<file path="src/rtl/uart_tx_arbiter.sv">
// Round-robin arbiter sharing one UART transmit path between four byte-stream requesters.
// A grant is held for a whole message, so messages never interleave on the wire.
module uart_tx_arbiter #(
    parameter logic [15:0] hold_timeout = 16'd1024
) (
    input  logic        sys_clk,
    input  logic        sys_rst,
    input  logic [3:0]  req_valid,
    input  logic [31:0] req_data,
    input  logic [3:0]  req_last,
    output logic [3:0]  req_ready,
    output logic [7:0]  tx_data,
    output logic        tx_wr,
    input  logic        tx_done,
    output logic [3:0]  grant,
    output logic        busy,
    output logic        timeout_event
);

    typedef enum logic [1:0] {IDLE, WAIT, HOLD} state_t;

    state_t      state, state_nx;
    logic [1:0]  ptr, ptr_nx;
    logic [1:0]  owner, owner_nx;
    logic        last_flag, last_flag_nx;
    logic [15:0] timer, timer_nx;
    logic [3:0]  grant_nx;
    logic [7:0]  tx_data_nx;
    logic        tx_wr_nx;
    logic        timeout_nx;

    logic [1:0]  win;
    logic        win_vld;
    logic [1:0]  cand;
    logic [1:0]  xfer_idx;
    logic        xfer;

    // Scan from lowest to highest priority so the highest-priority hit wins.
    always_comb begin
        win     = ptr;
        win_vld = 1'b0;
        cand    = '0;
        for (int k = 4; k >= 1; k--) begin
            cand = ptr + 2'(k);
            if (req_valid[cand]) begin
                win     = cand;
                win_vld = 1'b1;
            end
        end
    end

    always_comb begin
        req_ready = '0;
        case (state)
            IDLE:    if (win_vld) req_ready = 4'b0001 << win;
            HOLD:    req_ready = grant;
            default: req_ready = '0;
        endcase
    end

    assign xfer     = |(req_valid & req_ready);
    assign xfer_idx = (state == IDLE) ? win : owner;
    assign busy     = (state != IDLE);

    always_comb begin
        state_nx     = state;
        ptr_nx       = ptr;
        owner_nx     = owner;
        last_flag_nx = last_flag;
        timer_nx     = timer;
        grant_nx     = grant;
        tx_data_nx   = tx_data;
        tx_wr_nx     = 1'b0;
        timeout_nx   = 1'b0;

        if ((state == IDLE || state == HOLD) && xfer) begin
            state_nx     = WAIT;
            owner_nx     = xfer_idx;
            grant_nx     = 4'b0001 << xfer_idx;
            tx_data_nx   = req_data[{xfer_idx, 3'b000} +: 8];
            tx_wr_nx     = 1'b1;
            last_flag_nx = req_last[xfer_idx];
        end else begin
            case (state)
                // tx_done coinciding with the start pulse belongs to no byte of ours
                WAIT: begin
                    if (tx_done && !tx_wr) begin
                        if (last_flag) begin
                            grant_nx = '0;
                            ptr_nx   = owner;
                            state_nx = IDLE;
                        end else begin
                            timer_nx = '0;
                            state_nx = HOLD;
                        end
                    end
                end
                HOLD: begin
                    if (hold_timeout != 16'd0 && timer == hold_timeout - 16'd1) begin
                        grant_nx   = '0;
                        ptr_nx     = owner;
                        timeout_nx = 1'b1;
                        state_nx   = IDLE;
                    end else if (timer != 16'hFFFF) begin
                        timer_nx = timer + 16'd1;
                    end
                end
                default: ;
            endcase
        end
    end

    always_ff @(posedge sys_clk) begin
        if (sys_rst) begin
            state         <= IDLE;
            ptr           <= 2'd3;
            owner         <= 2'd0;
            last_flag     <= 1'b0;
            timer         <= '0;
            grant         <= '0;
            tx_data       <= '0;
            tx_wr         <= 1'b0;
            timeout_event <= 1'b0;
        end else begin
            state         <= state_nx;
            ptr           <= ptr_nx;
            owner         <= owner_nx;
            last_flag     <= last_flag_nx;
            timer         <= timer_nx;
            grant         <= grant_nx;
            tx_data       <= tx_data_nx;
            tx_wr         <= tx_wr_nx;
            timeout_event <= timeout_nx;
        end
    end

endmodule

</file>
<file path="config.mk">
export PLATFORM = asap7
export DESIGN_NAME = uart_tx_arbiter
export DESIGN_NICKNAME = d
export VERILOG_FILES = /design/src/rtl/uart_tx_arbiter.sv
export SDC_FILE = /design/constraint.sdc
export NUM_CORES = 1
export LEC_CHECK = 0
export ABC_AREA = 1
export BUFFER_PORTS_ARGS = -buffer_cell BUFx2_ASAP7_75t_R
export CAP_MARGIN = 0
export CORE_MARGIN = 1.2
export CORE_UTILIZATION = 45
export CORNER = TC
export CTS_CLUSTER_DIAMETER = 15
export CTS_CLUSTER_SIZE = 25
export DETAILED_ROUTE_END_ITERATION = 7
export GPL_TIMING_DRIVEN = 1
export PLACE_DENSITY = 0.69
export SLEW_MARGIN = 40
export SYNTH_ARGS = -nofsm -noshare
export SYNTH_HDL_FRONTEND = slang
export SYNTH_SLANG_ARGS = --single-unit
</file>
<file path="constraint.sdc">
# times in ps, capacitances in fF
create_clock -name sys_clk -period 520 [get_ports sys_clk]
set_input_delay 78 -clock sys_clk [delete_from_list [all_inputs] [get_ports sys_clk]]
set_output_delay 78 -clock sys_clk [all_outputs]
set_load 0.5 [all_outputs]
</file>
==> flow_metrics.env, run 1 <==
export IMPL_status="complete, no violations"
export IMPL_synthCells=321
export IMPL_cts_repair_resized=0
export IMPL_io_pins=62
export IMPL_cts_sinks=37
export IMPL_hp_start="sys_rst"
export IMPL_dieHeight_um=11.5
export IMPL_root_buffer="BUFx2"
export IMPL_wl_per_cell_um=1.54
export IMPL_cpMostUsedCell="NAND2x1"
export IMPL_htreeDepth=2
export IMPL_grt_max_degree=30
export IMPL_path_buf_inv=2
export IMPL_clock_latency_ps=55
export IMPL_min_to="grant[2]"
export IMPL_grt_usage=0.0640
export IMPL_die_w_um=11.5
export IMPL_critical_path_class="reg2reg"
export IMPL_vias=2740
export IMPL_worst_hold_path_num_cells=2
export IMPL_synth_top_cell_by_area="DFFHQNx1"
export IMPL_reg2reg_from="ptr[0]"
export IMPL_path_delay_family="compound AO/OA/AOI/OAI gates"
export IMPL_maxCapViolCount=0
export IMPL_place_ws_ps=52.6
export IMPL_post_cts_setup_buffers=0
export IMPL_cts_made_buffers=5
export IMPL_layout_nets=421
export IMPL_hold_viol=0
export IMPL_first_pass_iters=2
export IMPL_setup_viol=0
export IMPL_cts_tree="built"
export IMPL_rrSetupSlack_ps=53
export IMPL_reg2reg_to="tx_data[5]"
export IMPL_stdcell_count=445
export IMPL_die_area_um2=133
export IMPL_period_share=0.899
export IMPL_relSlewSlack=0.596
export IMPL_crit_chain="BUFx3 -> XNOR2x1 -> OAI21x1 -> NAND2x1 -> AOI21x1 -> XOR2x2 -> NAND2x1 -> AND2x2 -> INVx1 -> AO21x1 -> AO21x1 -> NAND2x1 -> OAI22x1"
export IMPL_ys_ff_latch=37
export IMPL_dp_cells=435
export IMPL_layout_cells_most_common="BUFx2"
export IMPL_max_freq_mhz=2140
export IMPL_drc=0
export IMPL_grt_pass1_vias=2627
export IMPL_cp_arrival_ps=516
export IMPL_period_needed_ps=467
export IMPL_synth_seq_area_share=0.288
export IMPL_worst_clock_skew_ps=6.65
export IMPL_worst_r2r_cell_count=13
export IMPL_yosysWarnings=1
export IMPL_slowest_stage="INVx1"
export IMPL_wl_um=684
export IMPL_cp_start_kind="flip-flop"
export IMPL_ant_nets=0
export IMPL_tightestPinTransition_ps=129
export IMPL_viasPerCell=6.16
export IMPL_layout_common_cells="66 x BUFx2, 46 x INVx1, 38 x AO21x1, 37 x DFFHQNx1, 36 x NAND2x1"
export IMPL_syn_area_um2=37.4
export IMPL_cts_hold_fix_buffers=0
export IMPL_hpwlAfterDp_um=549
export IMPL_syn_to_final_growth_pct=15.8
export IMPL_slew_viol_final=0
export IMPL_grt_pass1_wl_um=1160
export IMPL_fin_tns_setup_ps=0
export IMPL_grt_setup_unrepaired="false"
export IMPL_syn_num_nets=364
export IMPL_postPlaceCellArea_um2=42.2
export IMPL_clockBufferDepth=2
export IMPL_drt_iter0_markers=39
export IMPL_coreArea_um2=80.8
export IMPL_gp_congestion=0.546
export IMPL_drive_gt1_frac=0.288
export IMPL_port_buffers=61
export IMPL_required_ps=568
export IMPL_grt_overflow_total=0
export IMPL_synth_cell_types=28
export IMPL_syn_area_per_cell_um2=0.117
export IMPL_synth_top_area_frac=0.288
export IMPL_fp_row_count=33
export IMPL_layout_setup_ws_ps=52.6
export IMPL_start_util=0.463
export IMPL_max_stage_delay_ps=72
export IMPL_ys_top_cells_by_area="DFFHQNx1 29%, OAI21x1 9.7%, AO21x1 8.9%"
export IMPL_final_area_um2=43.3
export IMPL_clk_transition_reported_paths_ps=35
export IMPL_crit_path_max_fanout=22
export IMPL_hp_class="in2reg"
export IMPL_n_antenna_cell=0
export IMPL_cp_end_kind="flip-flop"
[per-stage QoR]
stage	utilization	hold WS, ps
2_1_floorplan	-	51.4
3_3_place_gp	0.523	52.7
3_5_place_dp	0.523	52.9
4_1_cts	0.532	48.1
5_1_grt	0.536	47.7
6_report	0.536	48.1
[registers in the layout (all words and copies together), names as in the netlist]
name	flops
timer	16
tx_data	8
grant	4
owner	2
ptr	2
state	2
last_flag	1
timeout_event	1
tx_wr	1
[routing by layer]
metal  track usage  wire length (um)
M5          0.0206                24
M7               0                 0
M6               0                 0
M3           0.118               307
M4          0.0390                83
M2           0.136               268
[synth_stat cells]
cell type,number
DFFHQNx1,37
OR4x1,1
NAND2x2,3
AND4x1,1
OR2x2,1
AND2x2,7
XOR2x2,3
NAND3x1,4
AOI21x1,18
OR3x1,10
AND2x4,1
NAND2x1,36
AND3x1,5
OR4x2,1
XNOR2x1,1
INVx1,46
INVx2,1
BUFx12f,2
AO21x1,38
OA21x2,17
NOR2x2,3
BUFx2,8
NOR2x1,31
AOI211x1,1
OAI22x1,10
BUFx3,1
OAI21x1,31
BUFx6f,3
[kinds of logic after synthesis]
family	count (synthesis)	synth area share
flip-flops	37	0.288
AND/OR/NAND/NOR	104	0.263
AO/OA/AOI/OAI	115	0.332
XOR/XNOR	4	0.0175
buffers and inverters	61	0.0990
[worst max-delay path by stage]
stage | endpoint | slack [ps] | from | cells after the start
detailed placement | tx_data[5] | 53 | req_valid[0] | 14
global route | tx_data[5] | 30 | ptr[0] | 13
finish | tx_data[5] | 53 | ptr[0] | 13
CTS | tx_data[5] | 57 | ptr[0] | 13
global placement | tx_data[3] | 55 | req_valid[0] | 14
floorplan | timer[13] | 127 | timer[1] | 14
[layout make-up]
cell class	instances	area, um^2
clock buffers	7	0.685
fillers	460	37.5
well taps	66	1.92
flip-flops and latches	37	10.8
repair buffers	64	4.83
multi-input cells	223	22.9
clock inverters	1	0.102
inverters	47	2.07
Power of run 1 is not shown: default switching activity piles up to over one toggle a cycle in this logic, so the estimate is an artifact.
==> run 2: changes to the inputs <==
--- a/config.mk
+++ b/config.mk
@@ -14,6 +14,7 @@
 export CTS_CLUSTER_DIAMETER = 15
 export CTS_CLUSTER_SIZE = 25
 export DETAILED_ROUTE_END_ITERATION = 7
+export GPL_ROUTABILITY_DRIVEN = 0
 export GPL_TIMING_DRIVEN = 1
 export PLACE_DENSITY = 0.69
 export SLEW_MARGIN = 40
==> constraint.sdc (replaced) <==
# times in ps, capacitances in fF
create_clock -name sys_clk -period 485 [get_ports sys_clk]
set_input_delay 72.75 -clock sys_clk [delete_from_list [all_inputs] [get_ports sys_clk]]
set_output_delay 72.75 -clock sys_clk [all_outputs]
set_load 0.5 [all_outputs]
==> flow_metrics.env, run 2 (synthesis gave the netlist of run 1 again) <==
export IMPL_status="complete, no violations"
export IMPL_grt_pass1_vias=2709
export IMPL_cts_tree="built"
export IMPL_reg2reg_from="ptr[0]"
export IMPL_reg2reg_to="timer[2]"
export IMPL_n_fill_cell=461
export IMPL_slowest_stage="DFFHQNx1"
export IMPL_grt_max_degree=30
export IMPL_hp_class="in2reg"
export IMPL_start_util=0.463
export IMPL_viasPerCell=6.08
export IMPL_wl_per_cell_um=1.51
export IMPL_rrSetupSlack_ps=24
export IMPL_cp_end_kind="flip-flop"
export IMPL_grt_setup_unrepaired="false"
export IMPL_port_buffers=61
export IMPL_cts_made_buffers=5
export IMPL_relSlewSlack=0.590
export IMPL_slew_viol_final=0
export IMPL_multiInputGateArea_um2=22.9
export IMPL_clk_transition_reported_paths_ps=33
export IMPL_required_ps=536
export IMPL_coreArea_um2=80.8
export IMPL_largest_reg_flops=16
export IMPL_die_area_um2=133
export IMPL_die_w_um=11.5
export IMPL_n_antenna_cell=0
export IMPL_period_needed_ps=461
export IMPL_m2_length_um=262
export IMPL_seq_area_um2=10.8
export IMPL_layout_nets=422
export IMPL_tightestPinTransition_ps=131
export IMPL_top_regs="timer: 16 flops, tx_data: 8 flops, grant: 4 flops"
export IMPL_io_pins=62
export IMPL_top_register="timer"
export IMPL_critical_path_class="reg2reg"
export IMPL_cp_depth=13
export IMPL_layout_cells_most_common="BUFx2"
export IMPL_min_to="grant[1]"
export IMPL_crit_path_max_fanout=29
export IMPL_ant_nets=0
export IMPL_htreeDepth=2
export IMPL_dp_cells=438
export IMPL_path_buf_inv=1
export IMPL_stdcell_count=445
export IMPL_wl_um=672
export IMPL_fin_tns_setup_ps=0
export IMPL_cts_sinks=37
export IMPL_route_m4_wl_um=85
export IMPL_dieHeight_um=11.5
export IMPL_wl_m3_um=299
export IMPL_max_stage_delay_ps=66
export IMPL_vias=2704
export IMPL_period_share=0.951
export IMPL_cp_arrival_ps=512
export IMPL_grt_usage=0.0641
export IMPL_root_buffer="BUFx2"
export IMPL_cts_hold_fix_buffers=0
export IMPL_worst_hold_path_num_cells=2
export IMPL_drt_iter0_markers=44
export IMPL_first_pass_iters=3
export IMPL_syn_to_final_growth_pct=15.3
export IMPL_path_delay_family="simple AND/OR/NAND/NOR gates"
export IMPL_cp_start_kind="flip-flop"
export IMPL_fp_row_count=33
export IMPL_worst_r2r_cell_count=13
export IMPL_grt_pass1_wl_um=1150
export IMPL_hpwlAfterDp_um=548
export IMPL_hp_start="sys_rst"
export IMPL_clock_latency_ps=53
export IMPL_maxCapViolCount=0
export IMPL_grt_overflow_total=0
export IMPL_layout_common_cells="66 x BUFx2, 46 x INVx1, 38 x AO21x1, 37 x DFFHQNx1, 36 x NAND2x1"
export IMPL_crit_chain="BUFx3 -> XNOR2x1 -> OAI21x1 -> NAND2x1 -> AOI21x1 -> XOR2x2 -> NAND3x1 -> OAI21x1 -> AOI21x1 -> AND2x4 -> NAND2x2 -> OA21x2 -> NOR2x2"
export IMPL_worst_clock_skew_ps=5.66
export IMPL_hold_viol=0
export IMPL_clockBufferDepth=2
export IMPL_post_cts_setup_buffers=0
export IMPL_cts_repair_resized=0
export IMPL_max_freq_mhz=2170
export IMPL_drive_gt1_frac=0.288
export IMPL_setup_viol=0
export IMPL_drc=0
==> run 2: cell count changes in the layout (fill, tap and decap cells not counted) <==
cell / delta
BUFx3: +3
BUFx6f: -2
BUFx4f: -1
INVx5: -1
INVx3: +1
==> run 2: per-layer routing <==
| metal | global-route usage | share of wire |
|---|---|---|
| M7 | 0 | 0 |
| M6 | 0 | 0 |
| M5 | 0.0209 | 0.034 |
| M4 | 0.0425 | 0.13 |
| M3 | 0.118 | 0.44 |
| M2 | 0.134 | 0.39 |
==> run 2: per-stage QoR <==
stage | util | worst slack (ps) | cell area, um^2 | hold WS (ps)
floorplan | - | 92.4 | 37.4 | 51.4
global placement | 0.526 | 32.4 | 42.5 | 52.9
detailed placement | 0.526 | 26.5 | 42.5 | 52.9
CTS | 0.534 | 27.6 | 43.1 | 44.8
global route | 0.534 | 6.94 | 43.1 | 43.4
finish | 0.534 | 23.5 | 43.1 | 45.6
==> run 2: worst max-delay path by stage <==
| stage | startpoint | to | slack, ps |
|---|---|---|---|
| 3_5_place_dp | req_valid[0] | timer[0] | 27 |
| 2_1_floorplan | timer[1] | timer[13] | 92 |
| 4_1_cts | ptr[0] | timer[2] | 28 |
| 5_1_grt | ptr[0] | timer[0] | 7 |
| 3_3_place_gp | req_valid[0] | timer[0] | 32 |
| 6_report | ptr[0] | timer[2] | 24 |
==> run 2: area by class of cell <==
type,instances,share of cell area
tap,66,0.0446
sequential,37,0.250
clock buffer,6,0.0132
inverter,47,0.0480
multi-input combinational,223,0.531
clock inverter,1,0.00169
timing repair buffer,65,0.111
Power of run 2 is left out for the same reason.
==> run 3: changes to the inputs <==
--- a/config.mk
+++ b/config.mk
@@ -15,8 +15,7 @@
 export CTS_CLUSTER_SIZE = 25
 export DETAILED_ROUTE_END_ITERATION = 7
 export GPL_ROUTABILITY_DRIVEN = 0
-export GPL_TIMING_DRIVEN = 1
-export PLACE_DENSITY = 0.69
+export PLACE_DENSITY = 0.76
 export SLEW_MARGIN = 40
 export SYNTH_ARGS = -nofsm -noshare
 export SYNTH_HDL_FRONTEND = slang
==> flow_metrics.env, run 3 (synthesis gave the netlist of run 1 again) <==
export IMPL_grt_pass1_wl_um=1190
export IMPL_die_w_um=11.5
export IMPL_cp_start_kind="flip-flop"
export IMPL_worst_r2r_cell_count=13
export IMPL_routed_top_layer="M5"
export IMPL_slowest_stage="DFFHQNx1"
export IMPL_maxCapViolCount=0
export IMPL_vias=2751
export IMPL_route_m4_wl_um=89
export IMPL_clock_latency_ps=53
export IMPL_dieHeight_um=11.5
export IMPL_io_pins=62
export IMPL_die_area_um2=133
export IMPL_setup_viol=0
export IMPL_grt_max_degree=22
export IMPL_critical_path_class="reg2reg"
export IMPL_clk_transition_reported_paths_ps=35
export IMPL_wl_per_cell_um=1.55
export IMPL_crit_chain="BUFx3 -> AND2x2 -> OAI21x1 -> NAND2x1 -> OR4x2 -> NAND3x1 -> OAI21x1 -> AOI21x1 -> AND2x4 -> NAND2x2 -> BUFx6f -> OR2x2 -> AOI21x1"
export IMPL_drive_gt1_frac=0.293
export IMPL_cp_depth=13
export IMPL_slew_viol_final=0
export IMPL_period_needed_ps=457
export IMPL_cts_sinks=37
export IMPL_top_regs="timer: 16 flops, tx_data: 8 flops, grant: 4 flops"
export IMPL_crit_path_max_fanout=14
export IMPL_worst_clock_skew_ps=5.54
export IMPL_cp_arrival_ps=495
export IMPL_top_register="timer"
export IMPL_grt_usage=0.0664
export IMPL_cts_made_buffers=5
export IMPL_max_stage_delay_ps=65
export IMPL_wl_m3_um=323
export IMPL_worst_hold_path_num_cells=2
export IMPL_hpwlAfterDp_um=561
export IMPL_first_pass_iters=4
export IMPL_path_delay_family="simple AND/OR/NAND/NOR gates"
export IMPL_cp_end_kind="flip-flop"
export IMPL_m2_length_um=256
export IMPL_hp_class="in2reg"
export IMPL_drc=0
export IMPL_period_share=0.943
export IMPL_cts_tree="built"
export IMPL_ant_nets=0
export IMPL_tightestPinTransition_ps=136
export IMPL_cts_repair_resized=0
export IMPL_root_buffer="BUFx2"
export IMPL_path_buf_inv=2
export IMPL_layout_cells_most_common="BUFx2"
export IMPL_required_ps=523
export IMPL_htreeDepth=2
export IMPL_fp_row_count=33
export IMPL_hold_viol=0
export IMPL_wl_um=693
export IMPL_grt_pass1_vias=2767
export IMPL_status="complete, no violations"
export IMPL_port_buffers=61
export IMPL_n_antenna_cell=0
export IMPL_post_cts_setup_buffers=0
export IMPL_grt_overflow_total=0
export IMPL_cts_hold_fix_buffers=0
export IMPL_relSlewSlack=0.576
export IMPL_viasPerCell=6.14
export IMPL_layout_common_cells="69 x BUFx2, 46 x INVx1, 38 x AO21x1, 37 x DFFHQNx1, 36 x NAND2x1"
export IMPL_syn_to_final_growth_pct=15.9
export IMPL_layout_nets=424
export IMPL_grt_setup_unrepaired="false"
export IMPL_start_util=0.463
export IMPL_largest_reg_flops=16
export IMPL_clockBufferDepth=2
export IMPL_fin_tns_setup_ps=0
export IMPL_n_fill_cell=439
export IMPL_drt_iter0_markers=70
export IMPL_max_freq_mhz=2190
export IMPL_coreArea_um2=80.8
run 3: changes by cell type in the layout (fill, tap and decap cells not counted):
cell    delta
BUFx10     -1
BUFx2      +3
INVx3      -1
BUFx6f     +2
run 3: worst paths after layout:
path,from,to,slack [ps]
worst min-delay path,sys_rst,grant[0],44
worst max register to register,ptr[0],timer[0],28
worst min register to register,tx_data[0],tx_data[0],52
worst max-delay path,ptr[0],timer[0],28
run 3: through the flow:
stage          hold slack (ps)  area [um^2]  std cells  setup slack [ps]  utilization
6_report                  43.9         43.4        448              27.9        0.537
5_1_grt                   41.2         43.4        448              9.30        0.537
4_1_cts                   43.7         43.4        448              31.8        0.537
3_5_place_dp              52.5         42.8        440              29.1        0.529
3_3_place_gp              53.0         42.8        440              36.5        0.529
2_1_floorplan             51.4         37.4        321              92.4            -
run 3: area by class of cell:
type                    instances  area (um^2)  area share
clock buffers                   8        0.583      0.0134
inverters                      47         2.07      0.0477
multi-input cells             223         22.9       0.528
flip-flops and latches         37         10.8       0.249
well taps                      66         1.92      0.0444
repair buffers                 67         5.09       0.117
run 3: per-layer routing:
metal / GRT usage / vias to the layer above
M1: - / 1171
M5: 0.0215 / 0
M7: 0 / -
M2: 0.135 / 1430
M6: 0 / 0
M3: 0.126 / 118
M4: 0.0431 / 32
Power of run 3 is left out for the same reason.
